[config.mk]
export PLATFORM = ihp-sg13g2
export DESIGN_NAME = sig_debounce_flat
export DESIGN_NICKNAME = d
export VERILOG_FILES = /design/src/rtl/sig_debounce_pkg.sv /design/src/rtl/sig_debounce_if.sv /design/src/rtl/sig_sync.sv /design/src/rtl/sig_debounce.sv /design/src/flat_wrapper.sv
export SDC_FILE = /design/constraint.sdc
export NUM_CORES = 1
export LEC_CHECK = 0
export BUFFER_PORTS_ARGS = -buffer_cell sg13g2_buf_2
export CAP_MARGIN = 10
export CORE_MARGIN = 25
export CORE_UTILIZATION = 62
export CTS_CLUSTER_SIZE = 4
export DETAILED_ROUTE_END_ITERATION = 7
export PLACE_DENSITY = 0.86
export SYNTH_ARGS = -nofsm -noshare
export SYNTH_HDL_FRONTEND = slang
export SYNTH_SLANG_ARGS = --single-unit
[constraint.sdc]
create_clock -name clk -period 2.2 [get_ports clk]
set_input_delay 0.11 -clock clk [delete_from_list [all_inputs] [get_ports clk]]
set_output_delay 0.11 -clock clk [all_outputs]
set_load 0.005 [all_outputs]
[src/rtl/sig_debounce_pkg.sv]
// Shared types and constants for the sig_debounce conditioning stage.
package sig_debounce_pkg;

  typedef enum logic [1:0] {
    IDLE_LO = 2'd0,
    CHK_HI  = 2'd1,
    IDLE_HI = 2'd2,
    CHK_LO  = 2'd3
  } state_t;

  localparam int unsigned CNT_W_DEF      = 16;
  localparam int unsigned GLITCH_CNT_W   = 8;
  localparam logic [GLITCH_CNT_W-1:0] GLITCH_CNT_MAX = 8'd255;

  // Saturating increment for the glitch counter.
  function automatic logic [GLITCH_CNT_W-1:0] sat_inc(input logic [GLITCH_CNT_W-1:0] v);
    return (v == GLITCH_CNT_MAX) ? v : v + 8'd1;
  endfunction

endpackage

[src/rtl/sig_debounce_if.sv]
// Level-in / debounced-level-out bundle; master drives the raw level, slave is the debouncer.
interface sig_debounce_if;
  import sig_debounce_pkg::*;

  logic                    sig_in;
  logic                    sig_out;
  logic                    busy;
  logic                    glitch;
  logic [GLITCH_CNT_W-1:0] glitch_cnt;

  modport master (output sig_in, input sig_out, busy, glitch, glitch_cnt);
  modport slave  (input sig_in, output sig_out, busy, glitch, glitch_cnt);
endinterface

[src/rtl/sig_sync.sv]
// N-flop level synchronizer, async active-high reset to 0.
module sig_sync #(
  parameter int unsigned N = 2
) (
  input  logic clk,
  input  logic rst,
  input  logic i_d,
  output logic o_q
);

  logic [N-1:0] r_sync;

  always_ff @(posedge clk or posedge rst) begin
    if (rst) r_sync <= '0;
    else     r_sync <= {r_sync[N-2:0], i_d};
  end

  assign o_q = r_sync[N-1];

endmodule

[src/rtl/sig_debounce.sv]
// Debounces a raw level into a clean clk-synchronous level and reports abandoned candidates.
// Build option SIG_DEBOUNCE_SYNC_EN inserts a SYNC_STAGES-flop synchronizer ahead of the FSM.
module sig_debounce
  import sig_debounce_pkg::*;
#(
  parameter int unsigned SYNC_STAGES   = 2,
  parameter int unsigned CNT_W         = CNT_W_DEF,
  parameter int unsigned STABLE_CYCLES = 1000
) (
  input  logic           clk,
  input  logic           rst,
  sig_debounce_if.slave  bus
);

  localparam logic [CNT_W-1:0] CNT_LAST = CNT_W'(STABLE_CYCLES - 1);

  if (SYNC_STAGES < 2) begin : g_bad_sync
    $error("sig_debounce: SYNC_STAGES must be >= 2");
  end
  if (STABLE_CYCLES < 2) begin : g_bad_stable
    $error("sig_debounce: STABLE_CYCLES must be >= 2");
  end

  logic w_s;

`ifdef SIG_DEBOUNCE_SYNC_EN
  sig_sync #(.N(SYNC_STAGES)) u_sync (
    .clk (clk),
    .rst (rst),
    .i_d (bus.sig_in),
    .o_q (w_s)
  );
`else
  assign w_s = bus.sig_in;
`endif

  state_t                  r_state;
  logic [CNT_W-1:0]        r_cnt;
  logic                    r_out;
  logic                    r_busy;
  logic                    r_glitch;
  logic [GLITCH_CNT_W-1:0] r_gcnt;

  // Qualification FSM; busy tracks whether the next state is a CHK state.
  always_ff @(posedge clk or posedge rst) begin
    if (rst) begin
      r_state  <= IDLE_LO;
      r_cnt    <= '0;
      r_out    <= 1'b0;
      r_busy   <= 1'b0;
      r_glitch <= 1'b0;
      r_gcnt   <= '0;
    end else begin
      r_glitch <= 1'b0;
      case (r_state)
        IDLE_LO: if (w_s) begin
          r_state <= CHK_HI;
          r_cnt   <= CNT_W'(1);
          r_busy  <= 1'b1;
        end
        CHK_HI: if (!w_s) begin
          r_state  <= IDLE_LO;
          r_cnt    <= '0;
          r_busy   <= 1'b0;
          r_glitch <= 1'b1;
          r_gcnt   <= sat_inc(r_gcnt);
        end else if (r_cnt == CNT_LAST) begin
          r_state <= IDLE_HI;
          r_cnt   <= '0;
          r_busy  <= 1'b0;
          r_out   <= 1'b1;
        end else begin
          r_cnt <= r_cnt + CNT_W'(1);
        end
        IDLE_HI: if (!w_s) begin
          r_state <= CHK_LO;
          r_cnt   <= CNT_W'(1);
          r_busy  <= 1'b1;
        end
        CHK_LO: if (w_s) begin
          r_state  <= IDLE_HI;
          r_cnt    <= '0;
          r_busy   <= 1'b0;
          r_glitch <= 1'b1;
          r_gcnt   <= sat_inc(r_gcnt);
        end else if (r_cnt == CNT_LAST) begin
          r_state <= IDLE_LO;
          r_cnt   <= '0;
          r_busy  <= 1'b0;
          r_out   <= 1'b0;
        end else begin
          r_cnt <= r_cnt + CNT_W'(1);
        end
        default: begin
          r_state <= IDLE_LO;
          r_cnt   <= '0;
          r_busy  <= 1'b0;
        end
      endcase
    end
  end

  assign bus.sig_out    = r_out;
  assign bus.busy       = r_busy;
  assign bus.glitch     = r_glitch;
  assign bus.glitch_cnt = r_gcnt;

endmodule

[src/flat_wrapper.sv]
// flat-port wrapper written by rule: the top's interface ports become plain ports
module sig_debounce_flat import sig_debounce_pkg::*;
#(
  parameter int unsigned SYNC_STAGES   = 2,
  parameter int unsigned CNT_W         = CNT_W_DEF,
  parameter int unsigned STABLE_CYCLES = 1000
)
  (clk, rst, bus_sig_in, bus_sig_out, bus_busy, bus_glitch, bus_glitch_cnt);
  sig_debounce_if bus_i ();
  input  logic clk;
  input  logic rst;
  input wire logic [$bits(bus_i.sig_in)-1:0] bus_sig_in;
  output wire logic [$bits(bus_i.sig_out)-1:0] bus_sig_out;
  output wire logic [$bits(bus_i.busy)-1:0] bus_busy;
  output wire logic [$bits(bus_i.glitch)-1:0] bus_glitch;
  output wire logic [$bits(bus_i.glitch_cnt)-1:0] bus_glitch_cnt;
  assign bus_i.sig_in = bus_sig_in;
  assign bus_sig_out = bus_i.sig_out;
  assign bus_busy = bus_i.busy;
  assign bus_glitch = bus_i.glitch;
  assign bus_glitch_cnt = bus_i.glitch_cnt;
  sig_debounce #(.SYNC_STAGES(SYNC_STAGES), .CNT_W(CNT_W), .STABLE_CYCLES(STABLE_CYCLES)) u_core (.clk(clk), .rst(rst), .bus(bus_i));
endmodule
# Word-level counts from Yosys, hierarchy flattened
# Index checks and enable logic that the tools add are counted.
[totals] regBits=29 output_inout_bits=11 wordCells=60 in_bits=3
[op_classes] muxes=31 n_reduce_logical=6 n_eq_ne=15 n_addsub=2
[ops] cell="$mux 16" count=5
[ops] cell="$pmux 16 s4" count=1
[ops] cell="$mux 8" count=3
[ops] cell="$add 16x1->16 const B" count=1
[ops] cell="$eq 16x10->1 const B" count=1
[ops] cell="$pmux 8 s2" count=1
[ops] cell="$mux 2" count=6
[ops] cell="$ne 2x2->1 const B" count=6
[ops] cell="$mux 1" count=11
[ops] cell="$add 8x1->8 const B" count=1
[ops] cell="$eq 8x8->1 const B" count=1
[ops] cell="$pmux 2 s4" count=1
[ops] cell="$ne 3x2->1 const B" count=2
[ops] cell="$reduce_and 5->1" count=1
[ops] cell="$eq 2x2->1 const B" count=2
[ops] cell="$ne 2x1->1 const B" count=2
[ops] cell="$pmux 1 s2" count=2
[ops] cell="$pmux 1 s4" count=1
[ops] cell="$reduce_and 4->1" count=1
[ops] cell="$reduce_and 3->1" count=1
[ops] cell="$eq 2x1->1 const B" count=1
[ops] cell="$logic_not 2->1" count=1
[ops] cell="$reduce_and 2->1" count=1
[ops] cell="$reduce_bool 2->1" count=1

# Depth between registers and ports, before layout
[depth] word_depth=4 ltp_mapped=6 depth_no_buf=5

# Worst setup path after synthesis
# No wires, ideal clock.
[synth_path] path_kind="flip-flop to flip-flop" start="register u_core.r_cnt[5]" end="register u_core.r_busy, in the netlist u_core.bus.busy" setup_ps=124 required_time_ps=2076 stages_incl_launch_ff=7 path_slack_ps=1129 arrival_ps=947 period_less_slack_ps=1071 path_buffers=1 cell_sequence="dfrbpq_1 > nand4_1 > nor4_2 > a21oi_2 > buf_4 > o21ai_1 > o21ai_1"
[synth_via] elab_chain_cells=4 elab_cells_between_ends=5 classes_between="1 x eq/ne; 4 x mux"
[synth_rtl] item="from (decl)" line="sig_debounce.sv:38" text="logic [CNT_W-1:0] r_cnt;"
[synth_rtl] item="from (signal assigned)" line="sig_debounce.sv:73" text="r_cnt <= r_cnt + CNT_W'(1);"
[synth_rtl] item="from (signal assigned)" line="sig_debounce.sv:92" text="r_cnt <= r_cnt + CNT_W'(1);"
[synth_rtl] item="$eq 16x10->1 (*)" line="sig_debounce.sv:67, sig_debounce.sv:86"
[synth_rtl] item="$mux 1 (*)"
[synth_rtl] item="$mux 1, on equally long branches"
[synth_rtl] item="$pmux 1 s4 (*)"
[synth_rtl] item="to (signal assigned)" line="sig_debounce.sv:64" text="r_busy <= 1'b0;"
[synth_rtl] item="to (signal assigned)" line="sig_debounce.sv:70" text="r_busy <= 1'b0;"
[synth_rtl] item="to (signal assigned)" line="sig_debounce.sv:89" text="r_busy <= 1'b0;"
[synth_rtl] item="to (decl)" line="sig_debounce.sv:40" text="logic r_busy;"
# Mark *: on every way between the ends. The rest lies on a longest branch, timed or not.
# A chain may end at the register's enable or synchronous reset.

# Worst setup path in the final report
[layout_path] start="register u_core.r_cnt[5]" end="register u_core.r_cnt[6]"
[layout_via] elab_chain_cells=4 elab_cells_between_ends=6 classes_between="1 x add/sub; 1 x eq/ne; 4 x mux"
[layout_rtl] item="$add 16x1->16 / $eq 16x10->1 (equally long branches)"
[layout_rtl] item="$mux 16 (*)" line="sig_debounce.sv:67, sig_debounce.sv:86"
[layout_rtl] item="$mux 16, on equally long branches" line="sig_debounce.sv:80, sig_debounce.sv:61"
[layout_rtl] item="$pmux 16 s4 (*)" line="sig_debounce.sv:55" text="case (r_state)"
# Marks and branches as above.

==> flow_summary.json <==
{
  "die_y_um": 115,
  "cp_cell_sequence": "nand4_1 -> nor4_2 -> a21oi_2 -> buf_1 -> a21oi_1 -> o21ai_1",
  "status": "finished, final reports clean",
  "grt_pass1_vias": 1145,
  "numCtsBuffers": 9,
  "syn2layout_area_growth_pct": 8.45,
  "multi_input_area_mm2": 0.00114,
  "dr_wl_metal3_um": 1780,
  "start_util": 0.674,
  "peakVddDrop_v": 0.00280,
  "rr_startpoint": "u_core.r_cnt[5]",
  "synth-seq-area-share": 0.538,
  "ys_seq_elements": 29,
  "max_stage_delay_ns": 0.29,
  "antennaDiodeCount": 0,
  "power.total_mw": 1.12,
  "worstPathRequired_ns": 2.31,
  "die_area_mm2": 0.0133,
  "h-tree-depth": 3,
  "clock_latency_ns": 0.23,
  "critPathSlowestCell": "nor4_2",
  "metal2_length_um": 2330,
  "cts_root_buffer": "buf_2",
  "nets": 184,
  "fanout_violations": 0,
  "fill_cells": 162,
  "fp.dieW_um": 115,
  "worst_pin_slew_ns": 0.293,
  "grt_pass1_wl_um": 6810,
  "ant_nets": 0,
  "arrival_ns": 1.48,
  "via_count": 1152,
  "timing.final.ws_setup_ns": 0.825,
  "clock-sinks": 29,
  "initialDrtViolationCount": 133,
  "cp-start-kind": "register",
  "syn_area_mm2": 0.00264,
  "reg2reg_slack_ns": 0.82,
  "drcViolationCount": 0,
  "clkTransAtPathRegs_ns": 0.04,
  "area.sequential_mm2": 0.00142,
  "powerDensity_mw_per_mm2": 391,
  "cts_resized": 0,
  "track_usage": 0.0444,
  "dpl_worst_slack_ns": 0.860,
  "syn_area_per_cell_um2": 17.0,
  "max_cap_viol_count": 0,
  "synth.distinct_cells": 26,
  "startpoint": "u_core.r_cnt[5]",
  "post-cts-setup-buffers": 0,
  "fin_setup_tns_ns": 0,
  "ys.flop_type": "dfrbpq_1",
  "rsz0062_at_grt": "false",
  "dp_hpwl_um": 3220,
  "path_max_fanout": 8,
  "port_buffers": 13,
  "setup_violations": 0,
  "min_period_ns": 1.38,
  "relSlewSlack": 0.883,
  "reg2reg_depth": 6,
  "rows": 16,
  "hp-class": "in2async",
  "cts_tree": "done",
  "whs_ns": 0.102,
  "taps": 0,
  "drive_gt1_frac": 0.137,
  "finClkSkew_ns": 0.00712,
  "core_region_area_mm2": 0.00392,
  "hold_violations": 0,
  "fmax_ghz": 0.727,
  "antenna_found_initial": 0,
  "finalWeightedCongestion": 0.455,
  "syn_inst": 155,
  "grt_max_degree": 9,
  "syn-num-nets": 158,
  "ios": 14,
  "drt_wl_total_um": 4200,
  "grt-ovfl-total": 0,
  "critPathCaptureType": "register",
  "worst-setup-path-type": "reg2reg",
  "cts_hold_buf": 0,
  "yosysWarnings": 1,
  "crit_buf_inv": 1,
  "drv_slew": 0,
  "wl_metal4_um": 90,
  "wire_per_inst_um": 23.1,
  "viasPerCell": 6.33,
  "p_leak_nw": 83.5,
  "clock_path_buffers": 2,
  "fin_crit_sh": 0.625,
  "firstDrtPassIters": 4,
  "critPathTopFamily": "simple AND/OR/NAND/NOR gates",
  "rr_endpoint": "u_core.r_cnt[6]"
}
[registers in the layout (all words and copies together) (netlist names)]
register and flops:
u_core.bus.glitch 1, u_core.r_state 2, u_core.r_cnt 16, u_core.bus.glitch_cnt 8
u_core.bus.sig_out 1, u_core.bus.busy 1
[layout by cell type (no fill, tap or decap), types with 2 or more instances in the layout]
cell type  synthesis  final
buf_2              0     22
or2_1              2      2
and2_1             8      8
nor2b_1            4      4
xor2_1             6      6
nand4_1            8      8
nand2b_1           8      8
nor2_1             6      6
a22oi_1            3      3
a21oi_1           15     15
nand2_1           14     14
xnor2_1            5      5
inv_1              6      9
dfrbpq_1          29     29
and3_1             2      2
o21ai_1           14     14
and4_1             2      2
buf_1              4      7
nand3_1           11     11
[cells in the mapped netlist (2+ instances only)]
library cell | n | area (µm²)
a21oi_1 | 15 | 136
a22oi_1 | 3 | 32.5
and2_1 | 8 | 72.6
and3_1 | 2 | 25.4
and4_1 | 2 | 29.0
buf_1 | 4 | 29.0
dfrbpq_1 | 29 | 1420
inv_1 | 6 | 32.7
nand2_1 | 14 | 102
nand2b_1 | 8 | 72.6
nand3_1 | 11 | 99.8
nand4_1 | 8 | 87.1
nor2_1 | 6 | 43.5
nor2b_1 | 4 | 36.3
o21ai_1 | 14 | 127
or2_1 | 2 | 18.1
xnor2_1 | 5 | 72.6
xor2_1 | 6 | 87.1
[stage by stage]
| stage | utilization | std cells | instance area [µm²] |
|---|---|---|---|
| final | 0.731 | 182 | 2860 |
| after global routing | 0.731 | 182 | 2860 |
| after CTS | 0.731 | 182 | 2860 |
| after detailed placement | 0.706 | 170 | 2770 |
| after global placement | 0.706 | 170 | 2770 |
| after floorplan | - | 155 | 2640 |
[how the worst max path moves through the flow]
stage,end,cells past startpoint
2_1_floorplan,u_core.bus.busy,6
3_3_place_gp,u_core.r_cnt[6],6
3_5_place_dp,u_core.r_cnt[6],6
4_1_cts,u_core.r_cnt[6],6
5_1_grt,u_core.r_cnt[6],6
6_report,u_core.r_cnt[6],6
[kinds of logic (layout without fill, tap and decap cells)]
| logic type | Yosys count | in the layout | share of synthesized area |
|---|---|---|---|
| XOR/XNOR | 11 | 11 | 0.0605 |
| AO/OA/AOI/OAI | 34 | 34 | 0.122 |
| buffers and inverters | 11 | 38 | 0.0289 |
| AND/OR/NAND/NOR | 70 | 70 | 0.250 |
| flip-flops | 29 | 29 | 0.538 |
[power by group]
part | internal, mW | switching [mW]
Combinational | 0.0547 | 0.0461
Clock | 0.0839 | 0.114
Sequential | 0.780 | 0.0411
[final cells by class]
class / count / area share
timing repair buffer: 20 / 0.0589
clock buffer: 9 / 0.0285
inverter: 6 / 0.0114
clock inverter: 3 / 0.00570
multi-input combinational: 115 / 0.399
sequential: 29 / 0.496
[metal layers]
| layer | share of wire | track usage |
|---|---|---|
| Metal2 | 0.55 | 0.114 |
| Metal3 | 0.42 | 0.0686 |
| Metal4 | 0.021 | 0.000681 |
| Metal5 | 0 | 0 |
Power figures use the tool's default switching activity.
